===== src/rtl/otp_pkg.sv =====
// Shared types and defaults for the OTP byte sequencer.
package otp_pkg;

   typedef enum logic [1:0] {
      IDLE  = 2'd0,
      START = 2'd1,
      WAIT  = 2'd2,
      HOLD  = 2'd3
   } seq_state_t;

   localparam int START_CYCLES_DEF   = 2;
   localparam int TIMEOUT_CYCLES_DEF = 1024;

   // Width of a counter that must hold 0 .. n-1.
   function automatic int cnt_width(input int n);
      return (n < 2) ? 1 : $clog2(n);
   endfunction

endpackage


===== src/rtl/otp_done_sync.sv =====
// Two-flop synchronizer for the engine done level plus rising-edge detect.
// Latency: sync_rise asserts two clk edges after async_in rises; no backpressure.
// A level already high produces no pulse until it falls and rises again.
module otp_done_sync (
   input  logic clk,
   input  logic reset_n,
   input  logic async_in,
   output logic sync_rise
);

   // [0],[1] form the synchronizer; [2] is the previous synchronized value.
   logic [2:0] sync_q;

   always_ff @(posedge clk or negedge reset_n) begin
      if (!reset_n) begin
         sync_q <= 3'b000;
      end else begin
         sync_q <= {sync_q[1:0], async_in};
      end
   end

   assign sync_rise = sync_q[1] & ~sync_q[2];

endmodule


===== src/rtl/otp_byte_sequencer.sv =====
// Feeds one byte at a time to the OTP engine and returns its result downstream.
// Latency: capture, START_CYCLES of eng_start, then result 3 clk after eng_done rises.
// Backpressure: holds the result in HOLD until out_ready; in_ready low while a byte is in flight.
module otp_byte_sequencer
   import otp_pkg::*;
#(
   parameter int START_CYCLES   = START_CYCLES_DEF,
   parameter int TIMEOUT_CYCLES = TIMEOUT_CYCLES_DEF
) (
   input  logic        clk,
   input  logic        reset_n,
   input  logic        in_valid,
   output logic        in_ready,
   input  logic [7:0]  in_data,
   input  logic        in_passthrough,
   output logic [7:0]  eng_data,
   output logic        eng_passthrough,
   output logic        eng_start,
   input  logic        eng_done,
   input  logic [7:0]  eng_result,
   output logic        out_valid,
   input  logic        out_ready,
   output logic [7:0]  out_data,
   output logic        err_timeout,
   output logic [15:0] byte_count
);

   localparam int SW = cnt_width(START_CYCLES);
   localparam int TW = cnt_width(TIMEOUT_CYCLES);
   localparam logic [SW-1:0] START_LAST   = SW'(START_CYCLES - 1);
   localparam logic [TW-1:0] TIMEOUT_LAST = TW'(TIMEOUT_CYCLES - 1);

   seq_state_t    state;
   seq_state_t    state_nxt;
   logic [SW-1:0] start_cnt;
   logic [TW-1:0] wait_cnt;
   logic          done_rise;
   logic          accept;
   logic          start_last;
   logic          timeout_hit;
   logic          deliver;

   otp_done_sync u_done_sync (
      .clk       (clk),
      .reset_n   (reset_n),
      .async_in  (eng_done),
      .sync_rise (done_rise)
   );

   assign accept      = in_valid && (state == IDLE);
   assign start_last  = (start_cnt == START_LAST);
   assign timeout_hit = (wait_cnt == TIMEOUT_LAST);
   assign deliver     = (state == HOLD) && out_ready;

   always_ff @(posedge clk or negedge reset_n) begin
      if (!reset_n) begin
         state <= IDLE;
      end else begin
         state <= state_nxt;
      end
   end

   always_comb begin
      state_nxt = state;
      in_ready  = 1'b0;
      eng_start = 1'b0;
      out_valid = 1'b0;
      case (state)
         IDLE: begin
            in_ready = 1'b1;
            if (in_valid) begin
               state_nxt = START;
            end
         end
         START: begin
            eng_start = 1'b1;
            if (start_last) begin
               state_nxt = WAIT;
            end
         end
         WAIT: begin
            // Completion takes priority over a coincident timeout.
            if (done_rise) begin
               state_nxt = HOLD;
            end else if (timeout_hit) begin
               state_nxt = IDLE;
            end
         end
         HOLD: begin
            out_valid = 1'b1;
            if (out_ready) begin
               state_nxt = IDLE;
            end
         end
         default: begin
            state_nxt = IDLE;
         end
      endcase
   end

   // Both counters sit at zero outside their state, so entry always starts from zero.
   always_ff @(posedge clk or negedge reset_n) begin
      if (!reset_n) begin
         start_cnt <= '0;
         wait_cnt  <= '0;
      end else begin
         if ((state == START) && !start_last) begin
            start_cnt <= start_cnt + 1'b1;
         end else begin
            start_cnt <= '0;
         end
         if (state == WAIT) begin
            wait_cnt <= wait_cnt + 1'b1;
         end else begin
            wait_cnt <= '0;
         end
      end
   end

   always_ff @(posedge clk or negedge reset_n) begin
      if (!reset_n) begin
         eng_data        <= 8'h00;
         eng_passthrough <= 1'b0;
         out_data        <= 8'h00;
         err_timeout     <= 1'b0;
         byte_count      <= 16'h0000;
      end else begin
         if (accept) begin
            eng_data        <= in_data;
            eng_passthrough <= in_passthrough;
         end
         if ((state == WAIT) && done_rise) begin
            out_data <= eng_result;
         end
         if ((state == WAIT) && !done_rise && timeout_hit) begin
            err_timeout <= 1'b1;
         end
         if (deliver) begin
            byte_count <= byte_count + 16'd1;
         end
      end
   end

endmodule

===== config.mk =====
export PLATFORM = asap7
export DESIGN_NAME = otp_byte_sequencer
export DESIGN_NICKNAME = d
export VERILOG_FILES = /design/src/rtl/otp_pkg.sv /design/src/rtl/otp_done_sync.sv /design/src/rtl/otp_byte_sequencer.sv
export SDC_FILE = /design/constraint.sdc
export NUM_CORES = 1
export LEC_CHECK = 0
export BUFFER_PORTS_ARGS = -buffer_cell BUFx2_ASAP7_75t_R
export CORE_AREA = 1 1 12.1 12.3
export CORNER = TC
export DETAILED_ROUTE_END_ITERATION = 6
export DIE_AREA = 0 0 13.1 13.3
export GPL_TIMING_DRIVEN = 1
export PLACE_DENSITY_LB_ADDON = 0.08
export SETUP_SLACK_MARGIN = 40.0
export SLEW_MARGIN = 25
export SYNTH_ARGS = -nofsm -noshare
export SYNTH_HDL_FRONTEND = slang
export SYNTH_SLANG_ARGS = --single-unit

===== constraint.sdc =====
# times in ps, capacitances in fF
create_clock -name clk -period 360 [get_ports clk]
set_input_delay 72 -clock clk [delete_from_list [all_inputs] [get_ports clk]]
set_output_delay 72 -clock clk [all_outputs]
set_load 5 [all_outputs]

# --- Yosys cells after proc, flatten, opt, wreduce, memory -nomap -nowiden ---
# Cells that the tools add are included.
op_classes:
  n_addsub: 3
  n_eq_ne: 8
  mux: 11
  bitwise_logic: 2
  reduce_logical: 10
ops:
  columns: ["cell", "count"]
  rows:
  - ["$add 16x1->16 const B", 1]
  - ["$add 10x1->10 const B", 1]
  - ["$eq 10x10->1 const B", 1]
  - ["$mux 10", 1]
  - ["$mux 2", 5]
  - ["$pmux 2 s4", 1]
  - ["$logic_and 1x1->1", 6]
  - ["$ne 2x2->1 const B", 3]
  - ["$eq 2x2->1 const B", 2]
  - ["$mux 1", 4]
  - ["$reduce_and 4->1", 1]
  - ["$ne 3x3->1 const B", 1]
  - ["$eq 2x1->1 const B", 1]
  - ["$logic_not 1->1", 2]
  - ["$logic_not 2->1", 1]
  - ["$add 1x1->1 const B", 1]
  - ["$and 1x1->1", 1]
  - ["$not 1->1", 1]
totals:
  reg_bits: 50
  inputBits: 22
  out_inout_bits: 37
  elab_cells: 43

# --- Longest topological paths before layout ---
# Gate-level depths: netlist of run 1.
logic_depth:
  word_depth: 5
  ltp_mapped: 6
  mapped_depth_nobuf: 4

# --- By module ---
# A second synthesis of run 1 with hierarchy kept.
hier_totals:
  cells_unflattened: 212
  area_unflattened_um2: 32.980
by_module_without_submodules:
  columns: ["module", "instances", "cells_per_inst", "area_each_um2", "seq_area_each_um2"]
  rows:
  - ["otp_byte_sequencer", 1, 205, 31.522, 17.817]
  - ["otp_done_sync", 1, 7, 1.458, 1.137]

# --- Worst setup path after synthesis of run 1 ---
# OpenSTA, ideal clock, no wires.
synth_path:
  path_type: "flip-flop to flip-flop"
  from: "register state[0]"
  to: "register byte_count[9]"
  setup_ps: 27.9
  arrival_time_ps: 243.6
  required_time_ps: 332.1
  setup_slack_ps: 88.5
  stages_incl_launch_ff: 6
  n_path_buf: 1
  period_less_slack_ps: 271.5
  path_cell_list: "DFFASRHQNx1 -> OR4x1 -> OR5x1 -> BUFx6f -> OR4x1 -> XNOR2x1"
synth_via:
  elab_chain_cells: 2
synth_rtl:
  columns: ["item", "line", "source"]
  rows:
  - ["start, declared", "otp_byte_sequencer.sv:33", "seq_state_t state;"]
  - ["start signal, assigned", "otp_byte_sequencer.sv:59", "state <= state_nxt;"]
  - ["$eq 2x2->1", "otp_byte_sequencer.sv:53", "assign deliver = (state == HOLD) && out_ready;"]
  - ["$logic_and 1x1->1", "otp_byte_sequencer.sv:53", null]
  - ["end signal, assigned", "otp_byte_sequencer.sv:139", "byte_count <= byte_count + 16'd1;"]
  - ["end, declared", "otp_byte_sequencer.sv:25", "output logic [15:0] byte_count"]
# No other way between the ends.
# A chain may end at the register's enable or synchronous reset.

# --- Final worst setup path of run 1 ---
layout_path:
  from: "register byte_count[1]"
  to: "register byte_count[10]"
layout_via:
  elab_chain_cells: 1
layout_rtl:
  columns: ["item", "line"]
  rows:
  - ["$add 16x1->16", "otp_byte_sequencer.sv:139"]
# No other way between the ends.

==> flow_summary.html, run 1 <==
<table>
<tr><th>Metric</th><th>Value</th></tr>
<tr><th colspan="2">Outcome</th></tr>
<tr><td>Status</td><td>finished, final reports clean</td></tr>
<tr><th colspan="2">Synthesis</th></tr>
<tr><td>Area contributors post-synth</td><td>DFFASRHQNx1_ASAP7_75t_R (57%), INVx1_ASAP7_75t_R (5.5%), XNOR2x2_ASAP7_75t_R (4.3%)</td></tr>
<tr><td>Netlist area before placement</td><td>33.39 um^2</td></tr>
<tr><td>Number of distinct library cells after synthesis</td><td>22</td></tr>
<tr><td>Post-synthesis cell type with the largest combined area</td><td>DFFASRHQNx1_ASAP7_75t_R</td></tr>
<tr><td>Post-synth top flop</td><td>DFFASRHQNx1_ASAP7_75t_R</td></tr>
<tr><td>Mean Syn Cell Area</td><td>0.1539 um^2</td></tr>
<tr><td>Seq/Total Area, Yosys</td><td>56.77%</td></tr>
<tr><td>Total of warnings raised by yosys</td><td>1</td></tr>
<tr><td>Ys async rst share</td><td>100.0%</td></tr>
<tr><td>Register bit count reported by yosys</td><td>50</td></tr>
<tr><td>Most frequent cell after synthesis</td><td>DFFASRHQNx1_ASAP7_75t_R</td></tr>
<tr><td>Cell count after synthesis</td><td>217</td></tr>
<tr><td>Synth top area share</td><td>56.77%</td></tr>
<tr><td>Cell types with the highest counts after synthesis</td><td>DFFASRHQNx1_ASAP7_75t_R (50), INVx1_ASAP7_75t_R (42), NAND2x1_ASAP7_75t_R (14)</td></tr>
<tr><th colspan="2">Setup path</th></tr>
<tr><td>Gate family responsible for the most delay along the worst path</td><td>simple AND/OR/NAND/NOR gates</td></tr>
<tr><td>Worst stage delay on the critical path</td><td>84 ps</td></tr>
<tr><td>Required time at the endpoint of the critical path</td><td>406 ps</td></tr>
<tr><td>Capturing element type of the critical path</td><td>flop</td></tr>
<tr><td>Maximum fanout along the worst path</td><td>11</td></tr>
<tr><td>Ordered cell list for the critical path</td><td>OR4x1 &gt; OR5x1 &gt; OR5x1 &gt; XNOR2x2</td></tr>
<tr><td>Data arrival time at the worst-slack endpoint</td><td>353 ps</td></tr>
<tr><td>Sort of element at the start of the critical path</td><td>flop</td></tr>
<tr><td>Buf+Inv Stages, Crit Path</td><td>0</td></tr>
<tr><td>Start-to-end type of the worst setup path</td><td>flop to flop</td></tr>
<tr><td>Cell with the largest stage delay on the worst path</td><td>OR5x1_ASAP7_75t_R</td></tr>
<tr><td>Worst setup slack for register-to-register paths</td><td>53 ps</td></tr>
<tr><td>Cell mode on critical path</td><td>OR5x1_ASAP7_75t_R</td></tr>
<tr><th colspan="2">Floorplanning</th></tr>
<tr><td>Full die area</td><td>174.2 um^2</td></tr>
<tr><td>Die span in y</td><td>13.30 um</td></tr>
<tr><td>Initial Util</td><td>27.25%</td></tr>
<tr><td>Top Ports</td><td>59</td></tr>
<tr><td>Horizontal die dimension</td><td>13.10 um</td></tr>
<tr><td>Placeable core region</td><td>122.5 um^2</td></tr>
<tr><td>Number of core rows</td><td>41</td></tr>
<tr><th colspan="2">Timing</th></tr>
<tr><td>Actual transition at the worst max-transition pin</td><td>149.0 ps</td></tr>
<tr><td>Max Clk Rate</td><td>3253 MHz</td></tr>
<tr><td>Relative slew margins</td><td>53.43%</td></tr>
<tr><td>Final sum of negative setup slack</td><td>0 ps</td></tr>
<tr><td>Setup repair after global routing missed its margin</td><td>no</td></tr>
<tr><td>Clk_skew</td><td>4.659 ps</td></tr>
<tr><td>Hold slack</td><td>6.372 ps</td></tr>
<tr><td>Final setup violation count</td><td>0</td></tr>
<tr><td>Slew Limit Fails</td><td>0</td></tr>
<tr><td>Final critical delay including setup and external delays</td><td>307.4 ps</td></tr>
<tr><td>Number of failing hold endpoints at the final stage</td><td>0</td></tr>
<tr><td>Part of the cycle the worst path needs</td><td>85.38%</td></tr>
<tr><th colspan="2">Layout</th></tr>
<tr><td>Non-filler instance count after layout</td><td>410</td></tr>
<tr><td>Antenna diode instance count</td><td>0</td></tr>
<tr><td>Layout cell share with drive strength beyond 1</td><td>32.93%</td></tr>
<tr><td>Post-layout utilization of the core</td><td>35.05%</td></tr>
<tr><td>Layout Area Growth over Synthesis</td><td>28.65%</td></tr>
<tr><td>Final net count</td><td>350</td></tr>
<tr><td>Number of filler cells placed in the layout</td><td>629</td></tr>
<tr><th colspan="2">Job</th></tr>
<tr><td>Count of maximum capacitance violations</td><td>0</td></tr>
<tr><th colspan="2">Routing</th></tr>
<tr><td>Final ANT Viol Nets</td><td>0</td></tr>
<tr><td>Drt wl/cell</td><td>1.480 um</td></tr>
<tr><td>Residual DRC</td><td>0</td></tr>
<tr><td>Detailed Routing Iterations Pass 1</td><td>4</td></tr>
<tr><td>M4 WL</td><td>48 um</td></tr>
<tr><td>Length of routed wiring on M2</td><td>261 um</td></tr>
<tr><td>Number of vias after detailed routing</td><td>2,187</td></tr>
<tr><td>Number of violations reported at the end of detailed-routing iteration 0</td><td>42</td></tr>
<tr><td>Routed Wire Length</td><td>607 um</td></tr>
<tr><td>Number of vias per cell</td><td>5.334</td></tr>
<tr><td>Total M3 wirelength after detailed routing</td><td>267 um</td></tr>
<tr><th colspan="2">Global routing</th></tr>
<tr><td>Most utilized layer in the global route result</td><td>M2</td></tr>
<tr><td>Fraction of M3 tracks used by global routing</td><td>7.610%</td></tr>
<tr><td>Wire length of the first global-routing pass</td><td>983 um</td></tr>
<tr><td>GRT M2 Usage</td><td>10.20%</td></tr>
<tr><td>Total global routing track utilization</td><td>4.371%</td></tr>
<tr><td>Maximum number of pins on one net before global-route repair</td><td>51</td></tr>
<tr><td>M4 GRT Util</td><td>1.985%</td></tr>
<tr><td>Via count of the first global-routing pass</td><td>2,127</td></tr>
<tr><td>Remaining global-route overflow</td><td>0</td></tr>
<tr><th colspan="2">Pwr</th></tr>
<tr><td>Net switching power figure</td><td>0.0002727 W</td></tr>
<tr><td>Combinational group share of total power</td><td>48.7%</td></tr>
<tr><td>Power share of the clock group</td><td>12.5%</td></tr>
<tr><td>Switching part of the total</td><td>42.16%</td></tr>
<tr><td>Internal power</td><td>0.0003742 W</td></tr>
<tr><td>Part of the total power dissipated in sequential elements</td><td>38.8%</td></tr>
<tr><td>Pwr per Cell Area</td><td>15,060 nW/um^2</td></tr>
<tr><td>Worst-case vdd ir drop</td><td>6.440 mV</td></tr>
<tr><td>Leakage</td><td>25.35 nW</td></tr>
<tr><th colspan="2">CTS</th></tr>
<tr><td>Number of clock sinks</td><td>50</td></tr>
<tr><td>TritonCTS buffer count</td><td>5</td></tr>
<tr><td>Clock Latency Late Sink</td><td>59 ps</td></tr>
<tr><td>Clock transition at path regs</td><td>29 ps</td></tr>
<tr><td>Clock root buffer</td><td>BUFx4_ASAP7_75t_R</td></tr>
<tr><td>H-tree depth</td><td>2</td></tr>
<tr><td>CTS Buffer Depth</td><td>2</td></tr>
<tr><td>Clock tree from TritonCTS</td><td>built</td></tr>
<tr><th colspan="2">Placement</th></tr>
<tr><td>DP Cell Count</td><td>401</td></tr>
<tr><td>Sum of net half-perimeters after detailed placement</td><td>440.2 um</td></tr>
<tr><td>Count of buffers from port buffering</td><td>58</td></tr>
<tr><td>Placer Congestion</td><td>0.5117</td></tr>
<tr><th colspan="2">Min path</th></tr>
<tr><td>Min-delay worst type</td><td>input port to asynchronous set/reset pin</td></tr>
</table>
stage by stage:
| step | worst slack [ps] | power, W | area, um^2 |
|---|---|---|---|
| finish | 52.63 | 0.0006469 | 42.95 |
| floorplan | 88.47 | 0.0004929 | 35.53 |
| global placement | 57.02 | 0.0005722 | 41.74 |
| global route | 44.53 | 0.0006743 | 42.95 |
| detailed placement | 54.86 | 0.0005721 | 41.74 |
| CTS | 42.59 | 0.0006521 | 42.41 |
repair_timing:
item / 4_1_cts / 5_1_grt
hold buffers: 0 / 0
endpoints found under the setup margin: 0 / 1
setup buffers: 0 / 0
gates resized for setup: 0 / 1
endpoints found under the hold margin: 0 / 0
cell usage in the layout (no fill, tap or decap), drive strengths merged:
cell type,count
OR4,9
DFFASRHQN,50
AND2,12
BUF,68
TIEHI,50
NOR2,10
OA31,1
OR5,4
OA211,1
XOR2,2
OAI21,7
INV,43
OA21,9
XNOR2,11
AND3,11
OR3,10
NAND2,14
OR2,3
AO21,13
power groups by stage:
stage / combinational (W) / sequential, W / clock, W
2_1_floorplan: 0.000241 / 0.000252 / 0
3_3_place_gp: 0.000316 / 0.000257 / 0
3_5_place_dp: 0.000316 / 0.000256 / 0
4_1_cts: 0.000317 / 0.000252 / 0.0000833
5_1_grt: 0.000331 / 0.000256 / 0.0000877
6_report: 0.000315 / 0.000251 / 0.0000808
flip-flops by register name, summed over array words and instances (netlist names):
name	count
start_cnt	1
wait_cnt	10
eng_passthrough	1
err_timeout	1
u_done_sync.sync_q	3
eng_data	8
state	2
out_data	8
byte_count	16
layer usage:
layer / vias to the layer above / part of all wire, %
M4: 35 / 7.9
M2: 1215 / 43
M6: 0 / 0
M1: 852 / -
M5: 0 / 4.9
M7: - / 0
M3: 85 / 44
cell type report:
cell class / count / area [um^2] / area share, %
Sequential cell: 50 / 18.95 / 44.13
Multi-Input combinational cell: 117 / 11.97 / 27.87
Timing Repair Buffer: 62 / 4.928 / 11.47
Tap cell: 82 / 2.391 / 5.567
Tie cell: 50 / 2.187 / 5.092
Inverter: 42 / 1.852 / 4.311
Clock buffer: 6 / 0.5832 / 1.358
Clock inverter: 1 / 0.08748 / 0.2037
worst paths after layout:
path	startpoint	endpoint	depth (start not counted)
worst max-delay path	byte_count[1]$_DFFE_PN0P_	byte_count[10]$_DFFE_PN0P_	4
worst min register to register	u_done_sync.sync_q[0]$_DFF_PN0_	u_done_sync.sync_q[1]$_DFF_PN0_	1
worst min-delay path	reset_n	byte_count[7]$_DFFE_PN0P_	1
min in group clk	eng_done	u_done_sync.sync_q[0]$_DFF_PN0_	1
max in group asynchronous	reset_n	wait_cnt[1]$_DFF_PN0_	2
worst max register to register	byte_count[1]$_DFFE_PN0P_	byte_count[10]$_DFFE_PN0P_	4
kinds of logic after synthesis:
kind of cell           synth area share, %
AND/OR/NAND/NOR                      19.87
flip-flops                           56.77
buffers and inverters                7.249
AO/OA/AOI/OAI                        9.651
XOR/XNOR                             6.332
other                               0.1310
Power figures use the tool's default switching activity.
==> inputs of run 2 (changes only) <==
--- a/config.mk
+++ b/config.mk
@@ -5,12 +5,14 @@
 export SDC_FILE = /design/constraint.sdc
 export NUM_CORES = 1
 export LEC_CHECK = 0
+export ABC_CLOCK_PERIOD_IN_PS = 327
 export BUFFER_PORTS_ARGS = -buffer_cell BUFx2_ASAP7_75t_R
 export CORE_AREA = 1 1 12.1 12.3
 export CORNER = TC
 export DETAILED_ROUTE_END_ITERATION = 6
 export DIE_AREA = 0 0 13.1 13.3
 export GPL_TIMING_DRIVEN = 1
+export MAX_ROUTING_LAYER = M5
 export PLACE_DENSITY_LB_ADDON = 0.08
 export SETUP_SLACK_MARGIN = 40.0
 export SLEW_MARGIN = 25
==> constraint.sdc (replaced) <==
# times in ps, capacitances in fF
create_clock -name clk -period 327 [get_ports clk]
set_input_delay 65.4 -clock clk [delete_from_list [all_inputs] [get_ports clk]]
set_output_delay 65.4 -clock clk [all_outputs]
set_load 5 [all_outputs]
==> run 2 against run 1 <==
Register-to-register slack lost 10 ps. Sequential cell count unchanged. Clock-buffer cell count unchanged. Sequential power grew 9.2%. Worst setup slack lost 10 ps. Total power is 13% higher.
==> flow_summary.html, run 2 (synthesized netlist as in run 1, its figures left out) <==
<table>
<tr><th>Metric</th><th>Value</th></tr>
<tr><th colspan="2">Outcome</th></tr>
<tr><td>Status</td><td>finished, final reports clean</td></tr>
<tr><th colspan="2">CTS</th></tr>
<tr><td>Clock root buffer</td><td>BUFx4_ASAP7_75t_R</td></tr>
<tr><td>CTS Buffer Depth</td><td>2</td></tr>
<tr><td>TritonCTS buffer count</td><td>5</td></tr>
<tr><td>Clock tree from TritonCTS</td><td>built</td></tr>
<tr><td>Hold Buf Count CTS</td><td>0</td></tr>
<tr><td>Clock transition at path regs</td><td>28 ps</td></tr>
<tr><td>Number of clock sinks</td><td>50</td></tr>
<tr><td>H-tree depth</td><td>2</td></tr>
<tr><td>Clock Latency Late Sink</td><td>59 ps</td></tr>
<tr><th colspan="2">Timing</th></tr>
<tr><td>Setup repair after global routing missed its margin</td><td>yes</td></tr>
<tr><td>Final setup violation count</td><td>0</td></tr>
<tr><td>Slew Limit Fails</td><td>0</td></tr>
<tr><td>Final sum of negative setup slack</td><td>0 ps</td></tr>
<tr><td>Final critical delay including setup and external delays</td><td>284.4 ps</td></tr>
<tr><td>Number of failing hold endpoints at the final stage</td><td>0</td></tr>
<tr><td>Actual transition at the worst max-transition pin</td><td>145.9 ps</td></tr>
<tr><td>Part of the cycle the worst path needs</td><td>86.96%</td></tr>
<tr><td>Clk_skew</td><td>3.953 ps</td></tr>
<tr><td>Max Clk Rate</td><td>3517 MHz</td></tr>
<tr><td>PnR worst setup slack</td><td>42.64 ps</td></tr>
<tr><td>Relative slew margins</td><td>54.41%</td></tr>
<tr><th colspan="2">Layout</th></tr>
<tr><td>Combined flip-flop and latch cell area</td><td>18.95 um^2</td></tr>
<tr><td>Final net count</td><td>358</td></tr>
<tr><td>Layout cell share with drive strength beyond 1</td><td>34.52%</td></tr>
<tr><td>Number of filler cells placed in the layout</td><td>635</td></tr>
<tr><td>Top reg by flops</td><td>byte_count</td></tr>
<tr><td>Antenna diode instance count</td><td>0</td></tr>
<tr><td>Multi-input logic area</td><td>11.97 um^2</td></tr>
<tr><td>Post-layout utilization of the core</td><td>35.59%</td></tr>
<tr><td>Most common cell after layout, fill and taps aside</td><td>BUFx2_ASAP7_75t_R</td></tr>
<tr><td>Largest registers ranked by flip-flop count</td><td>byte_count: 16 flops, wait_cnt: 10 flops</td></tr>
<tr><td>Max FFs per register</td><td>16</td></tr>
<tr><td>Layout Area Growth over Synthesis</td><td>30.61%</td></tr>
<tr><td>Top library cells by usage in the layout, fill and taps aside</td><td>BUFx2_ASAP7_75t_R (56), DFFASRHQNx1_ASAP7_75t_R (50), TIEHIx1_ASAP7_75t_R (50)</td></tr>
<tr><th colspan="2">Routing</th></tr>
<tr><td>Detailed Routing Iterations Pass 1</td><td>2</td></tr>
<tr><td>Total M3 wirelength after detailed routing</td><td>289 um</td></tr>
<tr><td>Length of routed wiring on M2</td><td>263 um</td></tr>
<tr><td>Routed Wire Length</td><td>628 um</td></tr>
<tr><td>Drt wl/cell</td><td>1.502 um</td></tr>
<tr><td>Final ANT Viol Nets</td><td>0</td></tr>
<tr><td>Number of violations reported at the end of detailed-routing iteration 0</td><td>29</td></tr>
<tr><td>Number of vias per cell</td><td>5.344</td></tr>
<tr><td>Number of vias after detailed routing</td><td>2,234</td></tr>
<tr><td>Residual DRC</td><td>0</td></tr>
<tr><td>M4 WL</td><td>44 um</td></tr>
<tr><th colspan="2">Pwr</th></tr>
<tr><td>Leakage</td><td>26.81 nW</td></tr>
<tr><td>Worst-case vdd ir drop</td><td>5.484 mV</td></tr>
<tr><td>Overall power after layout</td><td>0.0007342 W</td></tr>
<tr><td>Pwr per Cell Area</td><td>16,840 nW/um^2</td></tr>
<tr><th colspan="2">Global routing</th></tr>
<tr><td>Via count of the first global-routing pass</td><td>2,152</td></tr>
<tr><td>Remaining global-route overflow</td><td>0</td></tr>
<tr><td>GRT M2 Usage</td><td>10.33%</td></tr>
<tr><td>Fraction of M3 tracks used by global routing</td><td>8.319%</td></tr>
<tr><td>Total global routing track utilization</td><td>5.938%</td></tr>
<tr><td>M4 GRT Util</td><td>1.962%</td></tr>
<tr><td>Wire length of the first global-routing pass</td><td>1011 um</td></tr>
<tr><td>Most utilized layer in the global route result</td><td>M2</td></tr>
<tr><td>Maximum number of pins on one net before global-route repair</td><td>27</td></tr>
<tr><th colspan="2">Setup path</th></tr>
<tr><td>Gate family responsible for the most delay along the worst path</td><td>simple AND/OR/NAND/NOR gates</td></tr>
<tr><td>Sort of element at the start of the critical path</td><td>flop</td></tr>
<tr><td>CP Launch Point</td><td>state[0]$_DFFE_PN0P_</td></tr>
<tr><td>Start-to-end type of the worst setup path</td><td>flop to flop</td></tr>
<tr><td>End of the worst register-to-register path</td><td>byte_count[14]$_DFFE_PN0P_</td></tr>
<tr><td>Ordered cell list for the critical path</td><td>OR4x1 &gt; OR5x1 &gt; BUFx6f &gt; OR3x1 &gt; XNOR2x2</td></tr>
<tr><td>Worst setup slack for register-to-register paths</td><td>43 ps</td></tr>
<tr><td>Maximum fanout along the worst path</td><td>8</td></tr>
<tr><td>Buf+Inv Stages, Crit Path</td><td>1</td></tr>
<tr><td>Data arrival time at the worst-slack endpoint</td><td>326 ps</td></tr>
<tr><td>Required time at the endpoint of the critical path</td><td>369 ps</td></tr>
<tr><td>Capturing element type of the critical path</td><td>flop</td></tr>
<tr><td>Depth of the most critical reg-to-reg path</td><td>5</td></tr>
<tr><td>Capture point of the worst path</td><td>byte_count[14]$_DFFE_PN0P_</td></tr>
<tr><td>Startpoint of the lowest-slack register-to-register path</td><td>state[0]$_DFFE_PN0P_</td></tr>
<tr><td>Count of cell instances traversed by the critical path</td><td>5</td></tr>
<tr><td>Cell with the largest stage delay on the worst path</td><td>DFFASRHQNx1_ASAP7_75t_R</td></tr>
<tr><td>Worst stage delay on the critical path</td><td>69 ps</td></tr>
<tr><th colspan="2">Floorplanning</th></tr>
<tr><td>Full die area</td><td>174.2 um^2</td></tr>
<tr><td>Top Ports</td><td>59</td></tr>
<tr><td>Die span in y</td><td>13.30 um</td></tr>
<tr><td>Horizontal die dimension</td><td>13.10 um</td></tr>
<tr><td>Placeable core region</td><td>122.5 um^2</td></tr>
<tr><td>Initial Util</td><td>27.25%</td></tr>
<tr><td>Number of core rows</td><td>41</td></tr>
<tr><th colspan="2">Min path</th></tr>
<tr><td>Min-delay worst type</td><td>input port to flop</td></tr>
<tr><td>Cell depth of the worst hold path</td><td>1</td></tr>
<tr><th colspan="2">Placement</th></tr>
<tr><td>Sum of net half-perimeters after detailed placement</td><td>459.1 um</td></tr>
<tr><td>Setup slack after placement</td><td>32.92 ps</td></tr>
<tr><td>Placer Congestion</td><td>0.5308</td></tr>
<tr><td>Count of buffers from port buffering</td><td>58</td></tr>
<tr><th colspan="2">Job</th></tr>
<tr><td>Count of maximum capacitance violations</td><td>0</td></tr>
</table>
run 2: cell count changes in the layout (fill, tap and decap cells not counted), sizes merged:
cell,before,now
BUF,68,76
run 2: per-stage QoR:
step	cell area, um^2	std cells	hold WS (ps)
after floorplan	35.53	266	44.24
after global placement	42.06	404	47.08
after detailed placement	42.06	404	47.31
after CTS	43.32	415	3.729
after global routing	43.61	418	2.734
final	43.61	418	6.378
run 2: area by class of cell:
type	count	area share [%]
Inverter	42	4.280
Clock inverter	1	0.1672
Timing Repair Buffer	70	12.57
Clock buffer	6	1.571
Sequential cell	50	43.46
Multi-Input combinational cell	117	27.45
Tie cell	50	5.015
Tap cell	82	5.483
run 2: power breakdown:
group	leakage, nW	switching [W]	internal (W)	total (W)
Combinational	17.4	0.000205	0.000159	0.000364
Sequential	8.52	0.0000422	0.000232	0.000274
Clock	0.912	0.0000571	0.0000394	0.0000965
Total	26.8	0.000304	0.000430	0.000734
run 2: repair_timing:
action / 4_1_cts / 5_1_grt
gates resized for setup: 4 / 2
setup buffers: 4 / 3
setup endpoints to repair: 14 / 6
pin swaps: 2 / 3
run 2: per-layer routing:
layer  share of wire (%)  up-vias
M1                     -      870
M2                    42     1233
M3                    46       92
M4                   7.0       39
M5                   4.8        0
M6                     0        0
M7                     0        -
run 2: worst min-delay path by stage:
stage | startpoint | endpoint | slack, ps
2_1_floorplan | reset_n | byte_count[0]$_DFFE_PN0P_ | 44
3_3_place_gp | u_done_sync.sync_q[0]$_DFF_PN0_ | u_done_sync.sync_q[1]$_DFF_PN0_ | 47
3_5_place_dp | u_done_sync.sync_q[0]$_DFF_PN0_ | u_done_sync.sync_q[1]$_DFF_PN0_ | 47
4_1_cts | eng_done | u_done_sync.sync_q[0]$_DFF_PN0_ | 4
5_1_grt | eng_done | u_done_sync.sync_q[0]$_DFF_PN0_ | 3
6_report | eng_done | u_done_sync.sync_q[0]$_DFF_PN0_ | 6
==> inputs of run 3 (changes only) <==
--- a/config.mk
+++ b/config.mk
@@ -14,6 +14,7 @@
 export GPL_TIMING_DRIVEN = 1
 export MAX_ROUTING_LAYER = M5
 export PLACE_DENSITY_LB_ADDON = 0.08
+export RECOVER_POWER = 25
 export SETUP_SLACK_MARGIN = 40.0
 export SLEW_MARGIN = 25
 export SYNTH_ARGS = -nofsm -noshare
==> run 3 against run 2 <==
Final area decreased by 0.17%. Cell count unchanged. Critical path depth stayed put. Total power hardly changed. Clock power hardly changed. Worst setup slack is essentially flat. Worst hold slack unchanged. Critical endpoint unchanged.
==> flow_summary.html, run 3 (synthesized netlist as in run 1, its figures left out) <==
<table>
<tr><th>Metric</th><th>Value</th></tr>
<tr><th colspan="2">CTS</th></tr>
<tr><td>CTS Buffer Depth</td><td>2</td></tr>
<tr><td>Clock root buffer</td><td>BUFx4_ASAP7_75t_R</td></tr>
<tr><td>TritonCTS buffer count</td><td>5</td></tr>
<tr><td>Number of clock sinks</td><td>50</td></tr>
<tr><td>Hold Buf Count CTS</td><td>0</td></tr>
<tr><td>Clock Latency Late Sink</td><td>59 ps</td></tr>
<tr><td>H-tree depth</td><td>2</td></tr>
<tr><td>Clock transition at path regs</td><td>28 ps</td></tr>
<tr><td>Clock tree from TritonCTS</td><td>built</td></tr>
<tr><th colspan="2">Timing</th></tr>
<tr><td>Clk_skew</td><td>3.953 ps</td></tr>
<tr><td>Slew Limit Fails</td><td>0</td></tr>
<tr><td>Number of failing hold endpoints at the final stage</td><td>0</td></tr>
<tr><td>Setup repair after global routing missed its margin</td><td>yes</td></tr>
<tr><td>Final setup violation count</td><td>0</td></tr>
<tr><td>PnR worst setup slack</td><td>42.64 ps</td></tr>
<tr><td>Part of the cycle the worst path needs</td><td>86.96%</td></tr>
<tr><td>Max Clk Rate</td><td>3517 MHz</td></tr>
<tr><td>Relative slew margins</td><td>54.41%</td></tr>
<tr><td>Actual transition at the worst max-transition pin</td><td>145.9 ps</td></tr>
<tr><td>Final sum of negative setup slack</td><td>0 ps</td></tr>
<tr><td>Final critical delay including setup and external delays</td><td>284.4 ps</td></tr>
<tr><th colspan="2">Setup path</th></tr>
<tr><td>Capturing element type of the critical path</td><td>flop</td></tr>
<tr><td>Cell with the largest stage delay on the worst path</td><td>DFFASRHQNx1_ASAP7_75t_R</td></tr>
<tr><td>Ordered cell list for the critical path</td><td>OR4x1 &gt; OR5x1 &gt; BUFx6f &gt; OR3x1 &gt; XNOR2x2</td></tr>
<tr><td>Worst stage delay on the critical path</td><td>69 ps</td></tr>
<tr><td>Data arrival time at the worst-slack endpoint</td><td>326 ps</td></tr>
<tr><td>Startpoint of the lowest-slack register-to-register path</td><td>state[0]$_DFFE_PN0P_</td></tr>
<tr><td>Buf+Inv Stages, Crit Path</td><td>1</td></tr>
<tr><td>Start-to-end type of the worst setup path</td><td>flop to flop</td></tr>
<tr><td>Worst setup slack for register-to-register paths</td><td>43 ps</td></tr>
<tr><td>Maximum fanout along the worst path</td><td>8</td></tr>
<tr><td>Required time at the endpoint of the critical path</td><td>369 ps</td></tr>
<tr><td>Gate family responsible for the most delay along the worst path</td><td>simple AND/OR/NAND/NOR gates</td></tr>
<tr><td>End of the worst register-to-register path</td><td>byte_count[14]$_DFFE_PN0P_</td></tr>
<tr><td>Sort of element at the start of the critical path</td><td>flop</td></tr>
<tr><td>Depth of the most critical reg-to-reg path</td><td>5</td></tr>
<tr><th colspan="2">Job</th></tr>
<tr><td>Count of maximum capacitance violations</td><td>0</td></tr>
<tr><th colspan="2">Global routing</th></tr>
<tr><td>Total global routing track utilization</td><td>5.938%</td></tr>
<tr><td>Maximum number of pins on one net before global-route repair</td><td>27</td></tr>
<tr><td>Wire length of the first global-routing pass</td><td>1011 um</td></tr>
<tr><td>Via count of the first global-routing pass</td><td>2,152</td></tr>
<tr><td>Remaining global-route overflow</td><td>0</td></tr>
<tr><th colspan="2">Pwr</th></tr>
<tr><td>Worst-case vdd ir drop</td><td>5.483 mV</td></tr>
<tr><td>Pwr per Cell Area</td><td>16,860 nW/um^2</td></tr>
<tr><td>Leakage</td><td>26.68 nW</td></tr>
<tr><th colspan="2">Layout</th></tr>
<tr><td>Most common cell after layout, fill and taps aside</td><td>BUFx2_ASAP7_75t_R</td></tr>
<tr><td>Post-layout utilization of the core</td><td>35.53%</td></tr>
<tr><td>Top reg by flops</td><td>byte_count</td></tr>
<tr><td>Layout Area Growth over Synthesis</td><td>30.39%</td></tr>
<tr><td>Antenna diode instance count</td><td>0</td></tr>
<tr><td>Largest registers ranked by flip-flop count</td><td>byte_count: 16 flops, wait_cnt: 10 flops</td></tr>
<tr><td>Non-filler instance count after layout</td><td>418</td></tr>
<tr><td>Top library cells by usage in the layout, fill and taps aside</td><td>BUFx2_ASAP7_75t_R (57), DFFASRHQNx1_ASAP7_75t_R (50), TIEHIx1_ASAP7_75t_R (50)</td></tr>
<tr><td>Max FFs per register</td><td>16</td></tr>
<tr><td>Layout cell share with drive strength beyond 1</td><td>34.52%</td></tr>
<tr><td>Final net count</td><td>358</td></tr>
<tr><th colspan="2">Routing</th></tr>
<tr><td>Highest metal layer with signal wires</td><td>M5</td></tr>
<tr><td>Number of vias after detailed routing</td><td>2,234</td></tr>
<tr><td>Total M3 wirelength after detailed routing</td><td>289 um</td></tr>
<tr><td>Drt wl/cell</td><td>1.502 um</td></tr>
<tr><td>Length of routed wiring on M2</td><td>263 um</td></tr>
<tr><td>Residual DRC</td><td>0</td></tr>
<tr><td>Routed Wire Length</td><td>628 um</td></tr>
<tr><td>Detailed Routing Iterations Pass 1</td><td>2</td></tr>
<tr><td>M4 WL</td><td>44 um</td></tr>
<tr><td>Final ANT Viol Nets</td><td>0</td></tr>
<tr><td>Number of vias per cell</td><td>5.344</td></tr>
<tr><td>Number of violations reported at the end of detailed-routing iteration 0</td><td>29</td></tr>
<tr><th colspan="2">Placement</th></tr>
<tr><td>DP Cell Count</td><td>404</td></tr>
<tr><td>Count of buffers from port buffering</td><td>58</td></tr>
<tr><td>Setup slack after placement</td><td>32.92 ps</td></tr>
<tr><td>Placer Congestion</td><td>0.5308</td></tr>
<tr><td>Sum of net half-perimeters after detailed placement</td><td>459.1 um</td></tr>
<tr><th colspan="2">Min path</th></tr>
<tr><td>Startpoint of the lowest-slack hold path</td><td>eng_done</td></tr>
<tr><td>Worst-case hold path end point</td><td>u_done_sync.sync_q[0]$_DFF_PN0_</td></tr>
<tr><td>Cell depth of the worst hold path</td><td>1</td></tr>
<tr><td>Min-delay worst type</td><td>input port to flop</td></tr>
<tr><th colspan="2">Floorplanning</th></tr>
<tr><td>Full die area</td><td>174.2 um^2</td></tr>
<tr><td>Placeable core region</td><td>122.5 um^2</td></tr>
<tr><td>Die span in y</td><td>13.30 um</td></tr>
<tr><td>Horizontal die dimension</td><td>13.10 um</td></tr>
<tr><td>Top Ports</td><td>59</td></tr>
<tr><td>Initial Util</td><td>27.25%</td></tr>
<tr><td>Number of core rows</td><td>41</td></tr>
<tr><th colspan="2">Outcome</th></tr>
<tr><td>Status</td><td>finished, final reports clean</td></tr>
</table>
[run 3: cell types whose count changed in the layout (fill, tap and decap cells not counted)]
cell	before	now
BUFx2_ASAP7_75t_R	56	57
BUFx6f_ASAP7_75t_R	3	2
[run 3: power by group]
| group | switching, W | internal [W] |
|---|---|---|
| clock | 0.0000571 | 0.0000394 |
| sequential | 0.0000422 | 0.000232 |
| combinational | 0.000205 | 0.000159 |
[run 3: stage by stage]
stage / area, um^2 / hold WS, ps / total power, W
after floorplan: 35.53 / 44.24 / 0.0005427
final: 43.54 / 6.378 / 0.0007339
after detailed placement: 42.06 / 47.31 / 0.0006322
after CTS: 43.32 / 3.729 / 0.0007404
after global placement: 42.06 / 47.08 / 0.0006329
after global routing: 43.54 / 2.734 / 0.0007639
[run 3: worst max path at each step]
stage,start,to,slack [ps],depth (start not counted)
final,state[0]$_DFFE_PN0P_,byte_count[14]$_DFFE_PN0P_,43,5
after detailed placement,byte_count[1]$_DFFE_PN0P_,byte_count[9]$_DFFE_PN0P_,33,5
after CTS,wait_cnt[1]$_DFF_PN0_,err_timeout$_DFFE_PN0P_,42,4
after floorplan,state[0]$_DFFE_PN0P_,byte_count[9]$_DFFE_PN0P_,55,5
after global routing,state[0]$_DFFE_PN0P_,byte_count[14]$_DFFE_PN0P_,36,5
after global placement,byte_count[1]$_DFFE_PN0P_,byte_count[9]$_DFFE_PN0P_,40,5
[run 3: timing repair]
action	CTS	global route
setup buffers	4	3
endpoints found under the setup margin	14	6
pin swaps	2	3
gates resized for setup	4	2
[run 3: area by class of cell]
type,count,area (um^2)
clock inverters,1,0.07290
tie cells,50,2.187
fillers,635,79.01
clock buffers,6,0.6853
inverters,42,1.866
multi-input cells,117,11.97
repair buffers,70,5.409
well taps,82,2.391
flip-flops and latches,50,18.95
[run 3: routing by layer]
layer | GRT usage (%) | vias to the layer above
M1 | - | 870
M2 | 10.33 | 1233
M3 | 8.319 | 92
M4 | 1.962 | 39
M5 | 2.007 | 0
M6 | - | 0
M7 | - | -
